[config.mk]
export PLATFORM = asap7
export DESIGN_NAME = wallace_multiplier_pipe
export DESIGN_NICKNAME = d
export VERILOG_FILES = /design/src/rtl/wallace_pkg.sv /design/src/rtl/FullAdder.sv /design/src/rtl/HalfAdder.sv /design/src/rtl/wallace_csa_tree.sv /design/src/rtl/wallace_multiplier_pipe.sv
export SDC_FILE = /design/constraint.sdc
export NUM_CORES = 1
export LEC_CHECK = 0
export ABC_AREA = 1
export BUFFER_PORTS_ARGS = -buffer_cell BUFx2_ASAP7_75t_R
export CAP_MARGIN = 20
export CORE_MARGIN = 1.5
export CORE_UTILIZATION = 57
export CORNER = TC
export CTS_CLUSTER_SIZE = 24
export DETAILED_ROUTE_END_ITERATION = 10
export GPL_ROUTABILITY_DRIVEN = 0
export PLACE_DENSITY_LB_ADDON = 0.25
export REMOVE_ABC_BUFFERS = 1
export SLEW_MARGIN = 5
export SYNTH_ARGS = -nofsm -noshare
export SYNTH_HDL_FRONTEND = slang
export SYNTH_HIERARCHICAL = 1
export SYNTH_MINIMUM_KEEP_SIZE = 0
export SYNTH_SLANG_ARGS = --single-unit
export TNS_END_PERCENT = 50
[constraint.sdc]
# times in ps, capacitances in fF
create_clock -name clk -period 390 [get_ports clk]
set_input_delay 58.5 -clock clk [delete_from_list [all_inputs] [get_ports clk]]
set_output_delay 58.5 -clock clk [all_outputs]
set_load 10 [all_outputs]
[src/rtl/wallace_pkg.sv]
// Shared helpers for the pipelined Wallace multiplier.
// Row helpers work at the widest legal operand; callers trim to PROD_W.
package wallace_pkg;

  localparam int N_STAGES = 3;
  localparam int MAX_W = 32;
  localparam int MAX_PW = 2 * MAX_W;

  // Baugh-Wooley row: MSB row/column cross terms inverted,
  // the two correction ones ride in the free bits of row 0.
  function automatic logic [MAX_PW-1:0] pp_row(
    input logic [MAX_W-1:0] a,
    input logic             b_bit,
    input int               row,
    input logic             signed_mode,
    input int               width
  );
    logic [MAX_PW-1:0] r;
    logic t;
    r = '0;
    for (int j = 0; j < MAX_W; j++) begin
      if (j < width) begin
        t = (|(a & (MAX_W'(1) << j))) & b_bit;
        if (signed_mode && ((j == width - 1) != (row == width - 1)))
          t = ~t;
        r = r | (MAX_PW'(t) << (row + j));
      end
    end
    if (signed_mode && row == 0) begin
      r = r | (MAX_PW'(1) << width);
      r = r | (MAX_PW'(1) << (2 * width - 1));
    end
    return r;
  endfunction

  function automatic int next_rows(input int n);
    return (n / 3) * 2 + n % 3;
  endfunction

  function automatic int rows_at(input int n, input int lvl);
    int r;
    r = n;
    for (int i = 0; i < lvl; i++)
      if (r > 2) r = next_rows(r);
    return r;
  endfunction

  function automatic int n_levels(input int n);
    int r;
    int l;
    r = n;
    l = 0;
    while (r > 2) begin
      r = next_rows(r);
      l++;
    end
    return l;
  endfunction

endpackage

[src/rtl/FullAdder.sv]
// 3:2 counter cell.
module FullAdder (
  input  logic x,
  input  logic y,
  input  logic ci,
  output logic s,
  output logic co
);
  assign s  = x ^ y ^ ci;
  assign co = (x & y) | (ci & (x ^ y));
endmodule

[src/rtl/HalfAdder.sv]
// 2:2 counter cell.
module HalfAdder (
  input  logic x,
  input  logic y,
  output logic s,
  output logic co
);
  assign s  = x ^ y;
  assign co = x & y;
endmodule

[src/rtl/wallace_csa_tree.sv]
// Combinational Wallace reduction: WIDTH rows down to sum/carry.
// Each level groups rows in threes; carries out of the top bit wrap away.
module wallace_csa_tree
  import wallace_pkg::*;
#(
  parameter int WIDTH = 8
) (
  input  logic [2*WIDTH-1:0] pp [WIDTH],
  output logic [2*WIDTH-1:0] sum,
  output logic [2*WIDTH-1:0] carry
);
  localparam int PROD_W = 2 * WIDTH;
  localparam int NLEV = n_levels(WIDTH);

  for (genvar l = 0; l <= NLEV; l++) begin : lv
    localparam int RN = rows_at(WIDTH, l);
    logic [PROD_W-1:0] r [RN];

    if (l == 0) begin : g_in
      for (genvar k = 0; k < WIDTH; k++) begin : g_row
        assign r[k] = pp[k];
      end
    end else begin : g_red
      localparam int PN = rows_at(WIDTH, l - 1);
      localparam int NG = PN / 3;
      localparam int RM = PN % 3;

      for (genvar g = 0; g < NG; g++) begin : grp
        logic [PROD_W-1:0] s;
        logic [PROD_W-1:0] c;
        for (genvar b = 0; b < PROD_W - 1; b++) begin : g_fa
          FullAdder fa (
            .x  (lv[l-1].r[3*g][b]),
            .y  (lv[l-1].r[3*g+1][b]),
            .ci (lv[l-1].r[3*g+2][b]),
            .s  (s[b]),
            .co (c[b+1])
          );
        end
        assign s[PROD_W-1] = lv[l-1].r[3*g][PROD_W-1]
                           ^ lv[l-1].r[3*g+1][PROD_W-1]
                           ^ lv[l-1].r[3*g+2][PROD_W-1];
        assign c[0] = 1'b0;
        assign r[2*g] = s;
        assign r[2*g+1] = c;
      end

      if (RM == 1) begin : g_one
        assign r[2*NG] = lv[l-1].r[3*NG];
      end else if (RM == 2) begin : g_two
        logic [PROD_W-1:0] s;
        logic [PROD_W-1:0] c;
        for (genvar b = 0; b < PROD_W - 1; b++) begin : g_ha
          HalfAdder ha (
            .x  (lv[l-1].r[3*NG][b]),
            .y  (lv[l-1].r[3*NG+1][b]),
            .s  (s[b]),
            .co (c[b+1])
          );
        end
        assign s[PROD_W-1] = lv[l-1].r[3*NG][PROD_W-1]
                           ^ lv[l-1].r[3*NG+1][PROD_W-1];
        assign c[0] = 1'b0;
        assign r[2*NG] = s;
        assign r[2*NG+1] = c;
      end
    end
  end

  assign sum = lv[NLEV].r[0];
  assign carry = lv[NLEV].r[1];

endmodule

[src/rtl/wallace_multiplier_pipe.sv]
// Three-stage pipelined Baugh-Wooley/Wallace multiplier
// with valid/ready on both sides and per-stage enables.
module wallace_multiplier_pipe
  import wallace_pkg::*;
#(
  parameter int WIDTH = 8,
  parameter int TAG_W = 4
) (
  input  logic               clk,
  input  logic               rst,
  input  logic               in_valid,
  output logic               in_ready,
  input  logic [WIDTH-1:0]   a,
  input  logic [WIDTH-1:0]   b,
  input  logic               signed_mode,
  input  logic [TAG_W-1:0]   in_tag,
  output logic               out_valid,
  input  logic               out_ready,
  output logic [2*WIDTH-1:0] prod,
  output logic [TAG_W-1:0]   out_tag
);
  localparam int PROD_W = 2 * WIDTH;

  logic [PROD_W-1:0] pp [WIDTH];
  logic [PROD_W-1:0] s1_pp [WIDTH];
  logic [PROD_W-1:0] t_sum, t_cy;
  logic [PROD_W-1:0] s2_sum, s2_cy, s3_prod;
  logic [TAG_W-1:0]  s1_tag, s2_tag, s3_tag;
  logic              s1_v, s2_v, s3_v;
  logic              en1, en2, en3;

  for (genvar i = 0; i < WIDTH; i++) begin : g_pp
    assign pp[i] = PROD_W'(pp_row(MAX_W'(a), b[i], i,
                                  signed_mode, WIDTH));
  end

  // A stage may load when it is empty or its contents move on.
  assign en3 = !s3_v || out_ready;
  assign en2 = !s2_v || en3;
  assign en1 = !s1_v || en2;
  assign in_ready = en1;

  always_ff @(posedge clk or posedge rst) begin
    if (rst) begin
      s1_v <= 1'b0;
      s1_tag <= '0;
      for (int i = 0; i < WIDTH; i++) s1_pp[i] <= '0;
    end else if (en1) begin
      s1_v <= in_valid;
      if (in_valid) begin
        s1_pp <= pp;
        s1_tag <= in_tag;
      end
    end
  end

  wallace_csa_tree #(.WIDTH(WIDTH)) u_tree (
    .pp    (s1_pp),
    .sum   (t_sum),
    .carry (t_cy)
  );

  always_ff @(posedge clk or posedge rst) begin
    if (rst) begin
      s2_v <= 1'b0;
      s2_sum <= '0;
      s2_cy <= '0;
      s2_tag <= '0;
    end else if (en2) begin
      s2_v <= s1_v;
      if (s1_v) begin
        s2_sum <= t_sum;
        s2_cy <= t_cy;
        s2_tag <= s1_tag;
      end
    end
  end

  always_ff @(posedge clk or posedge rst) begin
    if (rst) begin
      s3_v <= 1'b0;
      s3_prod <= '0;
      s3_tag <= '0;
    end else if (en3) begin
      s3_v <= s2_v;
      if (s2_v) begin
        s3_prod <= s2_sum + s2_cy;
        s3_tag <= s2_tag;
      end
    end
  end

  assign out_valid = s3_v;
  assign prod = s3_prod;
  assign out_tag = s3_tag;

endmodule

Word level (Yosys, flattened, before mapping)

Index checks and enable logic that the tools add are counted.

Bitwise gates (word level): 608
Muxes and demuxes: 15
Reduce and logical (&&, ||, !) cells: 9
Add/subtract/negate cells: 1

Operators with widths:

| kind              | count |
|---|---|
| $and A1 B1 Y1     | 252 |
| $xor A1 B1 Y1     | 201 |
| $or A1 B1 Y1      | 85 |
| $or A8 B9 Y9      | 7 |
| $or A7 B8 Y8      | 7 |
| $or A9 B10 Y10    | 5 |
| $or A16 B12 Y16   | 3 |
| $or A16 B13 Y16   | 3 |
| $or A10 B11 Y11   | 4 |
| $or A6 B7 Y7      | 6 |
| $or A16 B14 Y16   | 2 |
| $or A5 B6 Y6      | 5 |
| $or A4 B5 Y5      | 4 |
| $add A16 B16 Y16  | 1 |
| $mux W16          | 1 |
| $or A16 B10 Y16   | 1 |
| $or A16 B11 Y16   | 1 |
| $or A16 B15 Y16   | 1 |
| $mux W1           | 14 |
| $not A1 Y1        | 14 |
| $or A11 B12 Y12   | 1 |
| $or A3 B4 Y4      | 3 |
| $or A2 B3 Y3      | 2 |
| $reduce_and A2 Y1 | 3 |
| 3 further kinds   | 7 |

Flip-flop bits (word level): 189
Logic and storage cells: 650
Input port bits: 25
Output and inout bits: 22

Logic depth before layout (Yosys ltp)

Gate-level depths: netlist (run 1).

Depth after elaboration: 12
Gate-level depth with buffers: 11
Depth with buffers taken out: 11

Modules after synthesis

Netlist (run 1), hierarchy kept.

By module, submodules not included:

| module                  | sequential area each (um^2) | instances | cells each | area each (um^2) |
|---|---|---|---|---|
| wallace_multiplier_pipe | 48.522                      | 1         | 744        | 105.413 |
| FullAdder               | 0.000                       | 90        | 3          | 0.350 |
| HalfAdder               | 0.000                       | 15        | 2          | 0.262 |
| wallace_csa_tree        | 0.000                       | 1         | 15         | 2.333 |

Worst setup path after synthesis (run 1)

Ideal clock, no wire load.

Path type: reg-to-reg
Start point: register s1_pp[120] (netlist name)
End point: register s2_sum[8]
Period minus slack after synthesis: 419.4 ps
Setup time: 18.8 ps
Buffers on the path: 0
Path slack: -29.4 ps
Required time: 371.2 ps
Arrival: 400.6 ps
Cell stages (with the launch flop): 11
Cells stage by stage: DFFASRHQNx1 -> INVx1 -> FAx1 -> INVx3 -> FAx1 -> INVx3 -> FAx1 -> INVx3 -> FAx1 -> INVx3 -> OA21x2

Word-level cells in the longest chain between the ends: 8

RTL lines:

| element                            | line                          | RTL |
|---|---|---|
| from (decl)                        | wallace_multiplier_pipe.sv:25 | `logic [PROD_W-1:0] s1_pp [WIDTH];` |
| from (signal assigned)             | wallace_multiplier_pipe.sv:51 | `s1_pp <= pp;` |
| $xor A1 B1 Y1 (2 in series)        | FullAdder.sv:9                | `assign s = x ^ y ^ ci;` |
| via u_tree.lv[1].g_red.grp[0].s[8] | wallace_csa_tree.sv:29        | `logic [PROD_W-1:0] s;` |
| $xor A1 B1 Y1 (2 in series)        | FullAdder.sv:9                |  |
| via u_tree.lv[2].g_red.grp[0].s[8] | wallace_csa_tree.sv:29        |  |
| $xor A1 B1 Y1 (2 in series)        | FullAdder.sv:9                |  |
| via u_tree.lv[3].g_red.grp[0].s[8] | wallace_csa_tree.sv:29        |  |
| $xor A1 B1 Y1 (2 in series)        | FullAdder.sv:9                |  |
| via t_sum[8]                       | wallace_multiplier_pipe.sv:26 | `logic [PROD_W-1:0] t_sum, t_cy;` |
| to (signal assigned)               | wallace_multiplier_pipe.sv:72 | `s2_sum <= t_sum;` |
| to (decl)                          | wallace_multiplier_pipe.sv:27 | `logic [PROD_W-1:0] s2_sum, s2_cy, s3_prod;` |

The timed path passes the listed nets, and every way through them passes these cells.
A chain may end at the register's enable or synchronous reset.

Worst setup path after layout (run 1)

Start point: register s1_pp[84] (netlist name)
End point: register s2_sum[4]

Word-level cells in the longest chain between the ends: 7

RTL lines:

| element                            | line |
|---|---|
| $xor A1 B1 Y1                      | FullAdder.sv:9 |
| via u_tree.lv[1].g_red.grp[0].s[4] | wallace_csa_tree.sv:29 |
| $xor A1 B1 Y1 (2 in series)        | FullAdder.sv:9 |
| via u_tree.lv[2].g_red.grp[0].s[4] | wallace_csa_tree.sv:29 |
| $xor A1 B1 Y1 (2 in series)        | FullAdder.sv:9 |
| via u_tree.lv[3].g_red.grp[0].s[4] | wallace_csa_tree.sv:29 |
| $xor A1 B1 Y1 (2 in series)        | FullAdder.sv:9 |
| via t_sum[4]                       | wallace_multiplier_pipe.sv:26 |

The timed path passes the listed nets, and every way through them passes these cells.

==> results.md, run 1 <==
- Worst Setup Slack, final: -48.16 ps
- Die X-Extent: roughly 19 um
- Average cell area after synthesis: ~0.14 sq um
- Arrival time reported for the critical path endpoint: 501 ps
- Leakage power total: 114.1 nW
- Clock buffer depth: 2
- Routed wire length: about 2.1 mm
- Post-synthesis register bit count: 128
- Final max-slew violation count: 0
- Count of placed standard cells in the final layout, fillers left out: between 1k and 1.5k
- Sequential element share of the synthesized area: 33.89%
- Syn Std Cell Area: roughly 140 sq um
- M2 wire length: 800 um
- I/O Pins: 47
- Number of clock sinks seen by CTS: 128
- Worst Max-Slew Pin Slew: 185.7 ps
- Initial detailed-routing violation count: ~250
- Number of inserted diodes: 0
- Final design instance area without fill: 164.6 sq um
- Number of cells traversed by the worst register-to-register path: 10
- H-tree levels: 4
- Startpoint-to-endpoint class of the critical path: reg -> reg
- Clock latency at the later pin of the worst-skew pair: 85 ps
- Worst hold path stage count: 3
- Cell Chain, Critical Path: INVx2 -> FAx1 -> INVx3 -> FAx1 -> INVx3 -> FAx1 -> INVx3 -> FAx1 -> INVx3 -> OA21x2
- Fraction of layout cells with a size suffix above 1: between 30 and 40%
- RSZ-0062 raised after global routing: yes
- Synthesized instance count: 1059
- Outcome: finished, violations left
- Type of element capturing the critical path: flip-flop
- Number of vias per cell after detailed routing: 5.694
- M4 routed WL: 207 um
- Total of endpoints with negative setup slack in the final report: 16
- Most frequent cells in the layout: 182 x INVx3_ASAP7_75t_R, 128 x DFFASRHQNx1_ASAP7_75t_R, 128 x TIEHIx1_ASAP7_75t_R
- Unique cell type count in the Yosys netlist: 31
- Number of nets with antenna violations after routing: 0
- Tightest slew margin relative to the limit: 41.98%
- Number of CTS-inserted buffers: 17
- Vias in the first global route: 8174
- Input/output buffers: 46
- Area of placed instances: roughly 160 sq um
- Max-cap viol count: 0
- Pwr per Cell Area: 17790 nW/um^2
- Final worst-path cycle share: 112.3%
- Most common library cell in the layout ignoring fill and taps: INVx3_ASAP7_75t_R
- Total number of placement rows: 58
- DRC Markers: 0
- Placed Cells: 1422
- Top delay family on crit path: adder cells
- Clock transition at path regs: approximately 17 ps
- Area grow syn2layout: 14.98%
- Total global routing track utilization: 7.668%
- Routed WL per cell: 1.439 um
- Delay of the slowest critical-path stage: between 60 and 70 ps
- Grt total ovfl: 0
- TritonCTS clock tree: done
- Max Clock Freq: between 2 and 2.5 GHz
- Wire length of the first global-routing pass: 3.720 mm
- Worst setup slack after placement: -49.60 ps
- Hold Violations, Final: 0
- Half-perimeter wire length of the detailed placement result: 1.644 mm
- Nets@finish: 1459
- Crit-path max FO: 2
- Final critical delay including setup and external delays: about 440 ps
- Yosys warning count: around 140
- Top Layer Used: M5
- Clk_skew: around 6.4 ps
- Filler instances: 1342
- Slowest CP cell: FAx1_ASAP7_75t_R
- Worst EP required: 453 ps
- Buffering stage count on the worst path with inverters included: 5
- Drt first pass iters: 4
- Routed length on M3: between 1 and 1.5 mm
- Die area: 355.2 sq um
- Number of logic stages on the critical path including buffering: 10
- Kind of start point of the critical path: flip-flop
- Violations in the final reports: negative setup slack
- Core area: 247.8 sq um
- Pin count of the biggest net entering global routing: 65
- Y dimension of the die: 18.85 um
- Clock Root Buffer: BUFx4_ASAP7_75t_R
- Vias post-DR: 8381
- VDD IR max: 9405 uV
- Path category of the worst min-delay check: in -> reg
- Starting Density: between 50 and 60%
layout make-up:
cell class | instances | area [sq um] | share of cell area (%)
multi-input combinational | 580 | 71.06 | 43.17
sequential | 128 | 48.52 | 29.47
inverter | 307 | 19.19 | 11.66
tie | 211 | 9.229 | 5.606
timing repair buffer | 98 | 8.048 | 4.889
clock buffer | 23 | 4.330 | 2.630
tap | 116 | 3.383 | 2.055
clock inverter | 9 | 0.8602 | 0.5225
cells in the mapped netlist:
master	n	area share (%)
AND3x1_ASAP7_75t_R	67	4.1
OAI21x1_ASAP7_75t_R	32	2.6
AND2x2_ASAP7_75t_R	17	1.0
OA21x2_ASAP7_75t_R	37	2.6
XOR2x1_ASAP7_75t_R	26	3.2
FAx1_ASAP7_75t_R	91	13
NOR3x1_ASAP7_75t_R	4	0.45
AO21x1_ASAP7_75t_R	51	3.1
NOR2x1_ASAP7_75t_R	47	2.9
BUFx3_ASAP7_75t_R	6	0.37
NAND2x1_ASAP7_75t_R	86	5.3
AOI211x1_ASAP7_75t_R	1	0.12
XNOR2x2_ASAP7_75t_R	9	1.0
BUFx6f_ASAP7_75t_R	8	0.81
NAND3x1_ASAP7_75t_R	2	0.22
AOI22x1_ASAP7_75t_R	1	0.10
DFFASRHQNx1_ASAP7_75t_R	128	34
TIELOx1_ASAP7_75t_R	2	0.061
NOR2x2_ASAP7_75t_R	6	0.61
BUFx4f_ASAP7_75t_R	2	0.16
INVx3_ASAP7_75t_R	180	9.2
AOI21x1_ASAP7_75t_R	16	1.3
INVx1_ASAP7_75t_R	120	3.7
AO21x2_ASAP7_75t_R	40	2.9
TIEHIx1_ASAP7_75t_R	1	0.031
NAND2x2_ASAP7_75t_R	6	0.61
BUFx12f_ASAP7_75t_R	5	0.92
BUFx2_ASAP7_75t_R	20	1.0
AND2x4_ASAP7_75t_R	2	0.20
INVx2_ASAP7_75t_R	7	0.29
XOR2x2_ASAP7_75t_R	39	4.4
where the power goes:
part / total (mW) / internal, mW / switching [mW]
sequential: 0.604 / 0.488 / 0.116
clock: 0.409 / 0.239 / 0.170
combinational: 1.92 / 0.812 / 1.10
what timing repair did:
| item | CTS | global route |
|---|---|---|
| endpoints found under the hold margin | 4 | 3 |
| hold buffers | 4 | 2 |
| pin swaps | 34 | 24 |
| gates resized for setup | 22 | 4 |
| setup buffers | 9 | 3 |
| setup endpoints to repair | 16 | 17 |
| gates cloned | 0 | 0 |
metal layers:
metal / vias to the layer above / GRT usage, %
M6: 0 / 0
M7: - / 0
M2: 4704 / 18.56
M5: 0 / 1.721
M1: 3230 / -
M4: 43 / 1.780
M3: 404 / 15.48
worst reg2reg max path, delay by kind of cell, from the launching register on:
family | cells | stage delay, ps
DFF | 1 | 60
buffers and inverters | 5 | 78
adders and majority gates | 4 | 257
AOI/OAI and AO/OA | 1 | 22
through the flow:
stage | util (%) | TNS, ps | total power, mW | hold slack (ps)
floorplan | - | -3116 | 2.341 | 54.79
global placement | 63.59 | -285.1 | 2.513 | 56.72
detailed placement | 63.59 | -370.2 | 2.533 | 56.97
CTS | 66.25 | -403.9 | 2.945 | 0.1221
global route | 66.44 | -625.6 | 3.056 | 5.847
finish | 66.44 | -358.7 | 2.929 | 9.604
registers in the layout, summed over array words and instances, names as in the netlist:
register / cells
out_tag: 4
s2_tag: 4
s1_tag: 4
s2_v: 1
out_valid: 1
s2_sum: 16
prod: 16
s2_cy: 16
s1_pp: 65
s1_v: 1
final timing paths:
check                      slack (ps)         end  startpoint
max                               -48   s2_sum[4]   s1_pp[84]
min                                10   s1_tag[3]   in_tag[3]
max reg2reg                       -48   s2_sum[4]   s1_pp[84]
min reg2reg                        55   out_valid        s2_v
max in group asynchronous         240    s2_cy[1]         rst
min in group asynchronous          15  s1_pp[113]         rst
cell families (layout without fill, tap and decap cells):
group | Yosys count | count (layout) | synth area share [%]
compound gates | 178 | 178 | 12.74
xor+xnor | 74 | 74 | 8.554
fa+ha+maj | 91 | 91 | 12.97
buf+inv | 348 | 437 | 16.40
flops | 128 | 128 | 33.89
other cells | 3 | 211 | 0.09165
simple gates | 237 | 237 | 15.36
No activity file was read; power rests on OpenSTA's default activity.
==> run 2, diff against run 1 <==
--- a/config.mk
+++ b/config.mk
@@ -8,6 +8,7 @@
 export ABC_AREA = 1
 export BUFFER_PORTS_ARGS = -buffer_cell BUFx2_ASAP7_75t_R
 export CAP_MARGIN = 20
+export CORE_ASPECT_RATIO = 1.1
 export CORE_MARGIN = 1.5
 export CORE_UTILIZATION = 57
 export CORNER = TC
==> run 2 against run 1 <==
  * Count of clock-buffer cells in the layout is 2 lower
  * Cell count is 0.82% higher
  * Worst hold slack better by 0.085 ps
  * First-iteration DRC count is 29% lower
  * The run still ends with negative setup slack unresolved
  * Register-to-register slack worse by 6 ps
==> results.md, run 2 (synthesized netlist as in run 1, its figures left out) <==
- Outcome: finished, violations left
- Violations in the final reports: negative setup slack
- Final critical delay including setup and external delays: 444.2 ps
- Clock buffer depth: 2
- Number of inserted diodes: 0
- Number of nets with antenna violations after routing: 0
- Tightest slew margin relative to the limit: between 40% and 50%
- Setup TNS: -355.3 ps
- H-tree levels: 4
- Total of endpoints with negative setup slack in the final report: 15
- Max Clock Freq: ~2.3 GHz
- Starting Density: around 58%
- Pin count of the biggest net entering global routing: 57
- Area grow syn2layout: 15.34%
- Worst EP required: 453 ps
- Initial detailed-routing violation count: between 150 and 200
- Top delay family on crit path: adder cells
- Total number of placement rows: 61
- TritonCTS clock tree: done
- Leakage power total: around 110 nW
- Type of element capturing the critical path: flip-flop
- Vias in the first global route: 8251
- Total Power: 2.926 mW
- Buffering stage count on the worst path with inverters included: 5
- Routed WL per cell: around 1.4 um
- DRC Markers: 0
- Half-perimeter wire length of the detailed placement result: 1.685 mm
- Vias post-DR: between 8k and 9k
- Die area: 355.4 sq um
- Core area: roughly 250 sq um
- Worst setup slack after placement: -51.34 ps
- RSZ-0062 raised after global routing: yes
- Clock Root Buffer: BUFx4_ASAP7_75t_R
- Input/output buffers: 46
- Total global routing track utilization: 7.879%
- Startpoint-to-endpoint class of the critical path: reg -> reg
- Hold Violations, Final: 0
- Crit-path max FO: 2
- Wire length of the first global-routing pass: between 3 and 4 mm
- Cell Chain, Critical Path: INVx2 -> FAx1 -> INVx3 -> FAx1 -> INVx3 -> FAx1 -> INVx3 -> FAx1 -> INVx3 -> OA21x2
- Arrival time reported for the critical path endpoint: between 500 and 600 ps
- Top reg by flops: s1_pp
- Fraction of layout cells with a size suffix above 1: 37.08%
- Number of flip-flops in the largest register: 65
- Max-cap viol count: 0
- Die X-Extent: 18.11 um
- Number of clock sinks seen by CTS: 128
- Delay of the slowest critical-path stage: 67 ps
- Clock latency at the later pin of the worst-skew pair: roughly 84 ps
- I/O Pins: 47
- Number of CTS-inserted buffers: 17
- Clock transition at path regs: 16 ps
- Number of vias per cell after detailed routing: 5.658
- Clk_skew: 5.668 ps
- Routed wire length: 2.151 mm
- Drt first pass iters: 4
- Kind of start point of the critical path: flip-flop
- Pwr per Cell Area: 17720 nW/um^2
- Most common library cell in the layout ignoring fill and taps: INVx3_ASAP7_75t_R
- Path category of the worst min-delay check: in -> reg
- Final max-slew violation count: 0
- Worst Max-Slew Pin Slew: 167.9 ps
- Grt total ovfl: 0
- Slowest CP cell: FAx1_ASAP7_75t_R
- Final worst-path cycle share: 113.9%
- Y dimension of the die: 19.62 um
- Worst Setup Slack, final: -54.21 ps
- VDD IR max: 7367 uV
- Most frequent cells in the layout: 184 x INVx3_ASAP7_75t_R, 128 x DFFASRHQNx1_ASAP7_75t_R, 128 x TIEHIx1_ASAP7_75t_R
- Nets@finish: between 1k and 1.5k
## run 2: cell types whose count changed in the layout (fill, tap and decap cells not counted), moves of 2 or more
cell	before	now
INVx2_ASAP7_75t_R	33	31
BUFx10_ASAP7_75t_R	20	16
INVx3_ASAP7_75t_R	182	184
BUFx2_ASAP7_75t_R	54	52
BUFx3_ASAP7_75t_R	42	48
BUFx8_ASAP7_75t_R	0	3
INVx1_ASAP7_75t_R	93	95
## run 2: worst paths after layout
check                      slack, ps         end  depth (start not counted)      start
setup reg to reg                 -54   s2_sum[9]                         10  s1_pp[57]
min in group asynchronous         10  s1_pp[113]                          2        rst
hold / removal                    10   s1_tag[3]                          3  in_tag[3]
max in group asynchronous        265   s1_pp[10]                          3        rst
setup / recovery                 -54   s2_sum[9]                         10  s1_pp[57]
hold reg to reg                   58     prod[7]                          1    prod[7]
## run 2: where the power goes
part	switching [mW]	leakage [nW]	internal, mW
combinational	1.11	85.5	0.823
sequential	0.116	21.8	0.488
clock	0.171	6.99	0.221
total	1.39	114	1.53
## run 2: cell type report
class / count / area, sq um
timing repair buffer: 104 / 8.646
sequential: 128 / 48.52
clock inverter: 11 / 0.9914
multi-input combinational: 580 / 71.06
tap: 122 / 3.558
clock buffer: 21 / 3.966
fill: 1379 / 83.00
tie: 211 / 9.229
inverter: 307 / 19.16
## run 2: layer usage
layer | vias up | part of all wire (%) | wire length, um | global-route usage (%)
M1 | 3240 | - | - | -
M2 | 4711 | 37 | 804 | 18.50
M3 | 408 | 52 | 1124 | 16.55
M4 | 38 | 8.6 | 186 | 1.880
M5 | 0 | 1.7 | 36 | 1.519
M6 | 0 | 0 | 0 | 0
M7 | - | 0 | 0 | 0
## run 2: stage by stage
stage,cells,instance area (sq um),utilization (%),hold slack [ps]
5_1_grt,1484,165.1,66.55,3.873
3_5_place_dp,1442,159.0,64.09,57.50
6_report,1484,165.1,66.55,9.689
4_1_cts,1482,165.0,66.48,1.360
2_1_floorplan,1226,147.6,-,54.79
3_3_place_gp,1442,159.0,64.09,56.64
## run 2: repair_timing
item / 4_1_cts / 5_1_grt
resized for setup: 24 / 0
pin swaps: 41 / 13
endpoints found under the setup margin: 16 / 17
hold endpoints to repair: 4 / 1
hold buffers: 4 / 1
setup buffers: 4 / 1
## run 2: worst min-delay path, cell delays in order
cell and delay, ps:
BUFx2_ASAP7_75t_R 16, AND3x1_ASAP7_75t_R 15, AO21x1_ASAP7_75t_R 17
==> run 3, diff against run 2 <==
--- a/config.mk
+++ b/config.mk
@@ -9,14 +9,14 @@
 export BUFFER_PORTS_ARGS = -buffer_cell BUFx2_ASAP7_75t_R
 export CAP_MARGIN = 20
 export CORE_ASPECT_RATIO = 1.1
-export CORE_MARGIN = 1.5
-export CORE_UTILIZATION = 57
+export CORE_UTILIZATION = 60
 export CORNER = TC
 export CTS_CLUSTER_SIZE = 24
 export DETAILED_ROUTE_END_ITERATION = 10
 export GPL_ROUTABILITY_DRIVEN = 0
 export PLACE_DENSITY_LB_ADDON = 0.25
 export REMOVE_ABC_BUFFERS = 1
+export SETUP_SLACK_MARGIN = 20.0
 export SLEW_MARGIN = 5
 export SYNTH_ARGS = -nofsm -noshare
 export SYNTH_HDL_FRONTEND = slang
==> constraint.sdc (replaced) <==
# times in ps, capacitances in fF
create_clock -name clk -period 550 [get_ports clk]
set_input_delay 82.5 -clock clk [delete_from_list [all_inputs] [get_ports clk]]
set_output_delay 82.5 -clock clk [all_outputs]
set_load 10 [all_outputs]
==> run 3 against run 2 <==
  * The run now ends clean
  * Utilization grew 1.9 points
  * Register-to-register slack gained 160 ps
  * Clock power shrank 28%
  * Global-route usage grew 1.0 points
  * Clock skew grew 0.50 ps
  * Cell count shrank 3.8%
  * Count of clock-buffer cells in the layout grew 1
  * Flip-flop and latch count is the same
  * Worst hold slack gained 1.8 ps
  * Die area shrank 14%
  * Final area shrank 3.0%
  * Total power shrank 30%
  * Critical path type unchanged
  * Highest routed layer unchanged
==> results.md, run 3 (synthesized netlist as in run 1, its figures left out) <==
- Worst EP required: just over 600 ps
- I/O Pins: 47
- Pwr per Cell Area: between 10000 and 15000 nW/um^2
- Routed WL per cell: around 1.4 um
- Path category of the worst min-delay check: in -> reg
- Cell Int Power: 1.062 mW
- Outcome: completed
- Total of endpoints with negative setup slack in the final report: 0
- Startpoint-to-endpoint class of the critical path: reg -> reg
- Max Clock Freq: approximately 2.2 GHz
- Input/output buffers: 46
- Max-cap viol count: 0
- Clock Root Buffer: BUFx4_ASAP7_75t_R
- Number of CTS-inserted buffers: 17
- TritonCTS clock tree: done
- Number of flip-flops in the largest register: 65
- Leakage power total: around 110 nW
- Clock buffer depth: 2
- Number of inserted diodes: 0
- Number of nets with antenna violations after routing: 0
- Nets@finish: 1413
- Most frequent cells in the layout: 183 x INVx3_ASAP7_75t_R, 128 x DFFASRHQNx1_ASAP7_75t_R, 128 x TIEHIx1_ASAP7_75t_R
- Crit path from: s1_pp[120]
- Worst Max-Slew Pin Slew: 211.7 ps
- Clock latency at the later pin of the worst-skew pair: 84 ps
- Y dimension of the die: 18.20 um
- Final critical delay including setup and external delays: about 450 ps
- Setup TNS: 0 ps
- Resized cells post-CTS: 0
- Proportion of power drawn by combinational gates: between 60% and 70%
- H-tree levels: 4
- Total number of placement rows: 59
- Area grow syn2layout: 11.90%
- Routed wire length: 2.034 mm
- Net switching power: 0.9793 mW
- Total global routing track utilization: 8.916%
- Number of clock sinks seen by CTS: 128
- Reg-to-reg slack, setup: 102 ps
- Vias post-DR: 8292
- Switching Share: between 40% and 50%
- Number of cells traversed by the worst register-to-register path: 10
- RSZ-0062 raised after global routing: no
- Top reg by flops: s1_pp
- Sequential Power Share: 20.9%
- Setup fix buffers added after clock tree synthesis: 0
- Clk_skew: 6.167 ps
- Fraction of layout cells with a size suffix above 1: 32.75%
- Pin count of the biggest net entering global routing: 66
- Core area: 234.0 sq um
- Initial detailed-routing violation count: 195
- Starting Density: 61.19%
- Worst reg2reg path endpoint: s2_sum[8]
- Type of element capturing the critical path: flip-flop
- Die area: 304.5 sq um
- Fraction of power consumed by the clock network: 13.9%
- Hold Violations, Final: 0
- Timing endpoint of the critical path: s2_sum[8]
- Drt first pass iters: 4
- Wire length of the first global-routing pass: between 3 and 4 mm
- Most common library cell in the layout ignoring fill and taps: INVx3_ASAP7_75t_R
- Die X-Extent: 16.73 um
- Kind of start point of the critical path: flip-flop
- VDD IR max: 5257 uV
- Vias in the first global route: 8016
- Tightest slew margin relative to the limit: approximately a third
- Arrival time reported for the critical path endpoint: 510 ps
- DRC Markers: 0
- Grt total ovfl: 0
- Clock transition at path regs: 16 ps
- Total Power: 2.041 mW
- Worst reg2reg path startpoint: s1_pp[120]
- Half-perimeter wire length of the detailed placement result: 1.584 mm
- Cts hold-fix bufs: 0
- Final worst-path cycle share: 81.41%
- Crit-path max FO: 3
- Number of vias per cell after detailed routing: 5.807
- Final max-slew violation count: 0
==> run 3: worst min path at each step <==
stage               startpoint        end  slack, ps  cells past startpoint
floorplan              prod[7]    prod[7]         55                      1
global placement       prod[7]    prod[7]         57                      1
detailed placement     prod[7]    prod[7]         57                      1
CTS                  out_ready  out_valid          9                      2
global route         out_ready  out_valid          7                      2
finish               out_ready  out_valid         11                      2
==> run 3: worst max-delay path: stages (launching register included) <==
cell and delay [ps]:
DFFASRHQNx1_ASAP7_75t_R 55, INVx1_ASAP7_75t_R 28, FAx1_ASAP7_75t_R 69, INVx3_ASAP7_75t_R 17, FAx1_ASAP7_75t_R 63, INVx3_ASAP7_75t_R 18, FAx1_ASAP7_75t_R 63, INVx3_ASAP7_75t_R 17
FAx1_ASAP7_75t_R 62, INVx3_ASAP7_75t_R 13, OA21x2_ASAP7_75t_R 22
==> run 3: routing by layer <==
metal	track usage (%)	routed length (um)
M2	20.86	764
M3	18.92	1065
M4	1.937	171
M5	1.871	32
M6	0	0
M7	0	0
==> run 3: per-stage QoR <==
step                instance area, sq um  hold slack (ps)  instances  setup WS, ps  utilization [%]
detailed placement                 155.1            57.12       1396         105.7            66.29
finish                             160.2            11.46       1428         102.2            68.48
CTS                                160.2            8.777       1428         97.28            68.48
floorplan                          147.6            54.79       1226         117.8                -
global route                       160.2            7.364       1428         84.51            68.48
global placement                   155.1            56.71       1396         108.7            66.29
==> run 3: power groups by stage <==
stage               Clock [mW]  Combinational (mW)  Sequential [mW]
finish                   0.283                1.33            0.426
global route             0.295                1.40            0.432
CTS                      0.286                1.34            0.427
detailed placement           0                1.34            0.432
global placement             0                1.33            0.430
floorplan                    0                1.23            0.426
==> run 3: area by class of cell <==
type	count	area, sq um
clock buffer	22	4.170
tap	118	3.441
tie	211	9.229
clock inverter	10	0.9331
inverter	307	18.81
timing repair buffer	52	4.053
sequential	128	48.52
multi-input combinational	580	71.06
fill	1273	73.76
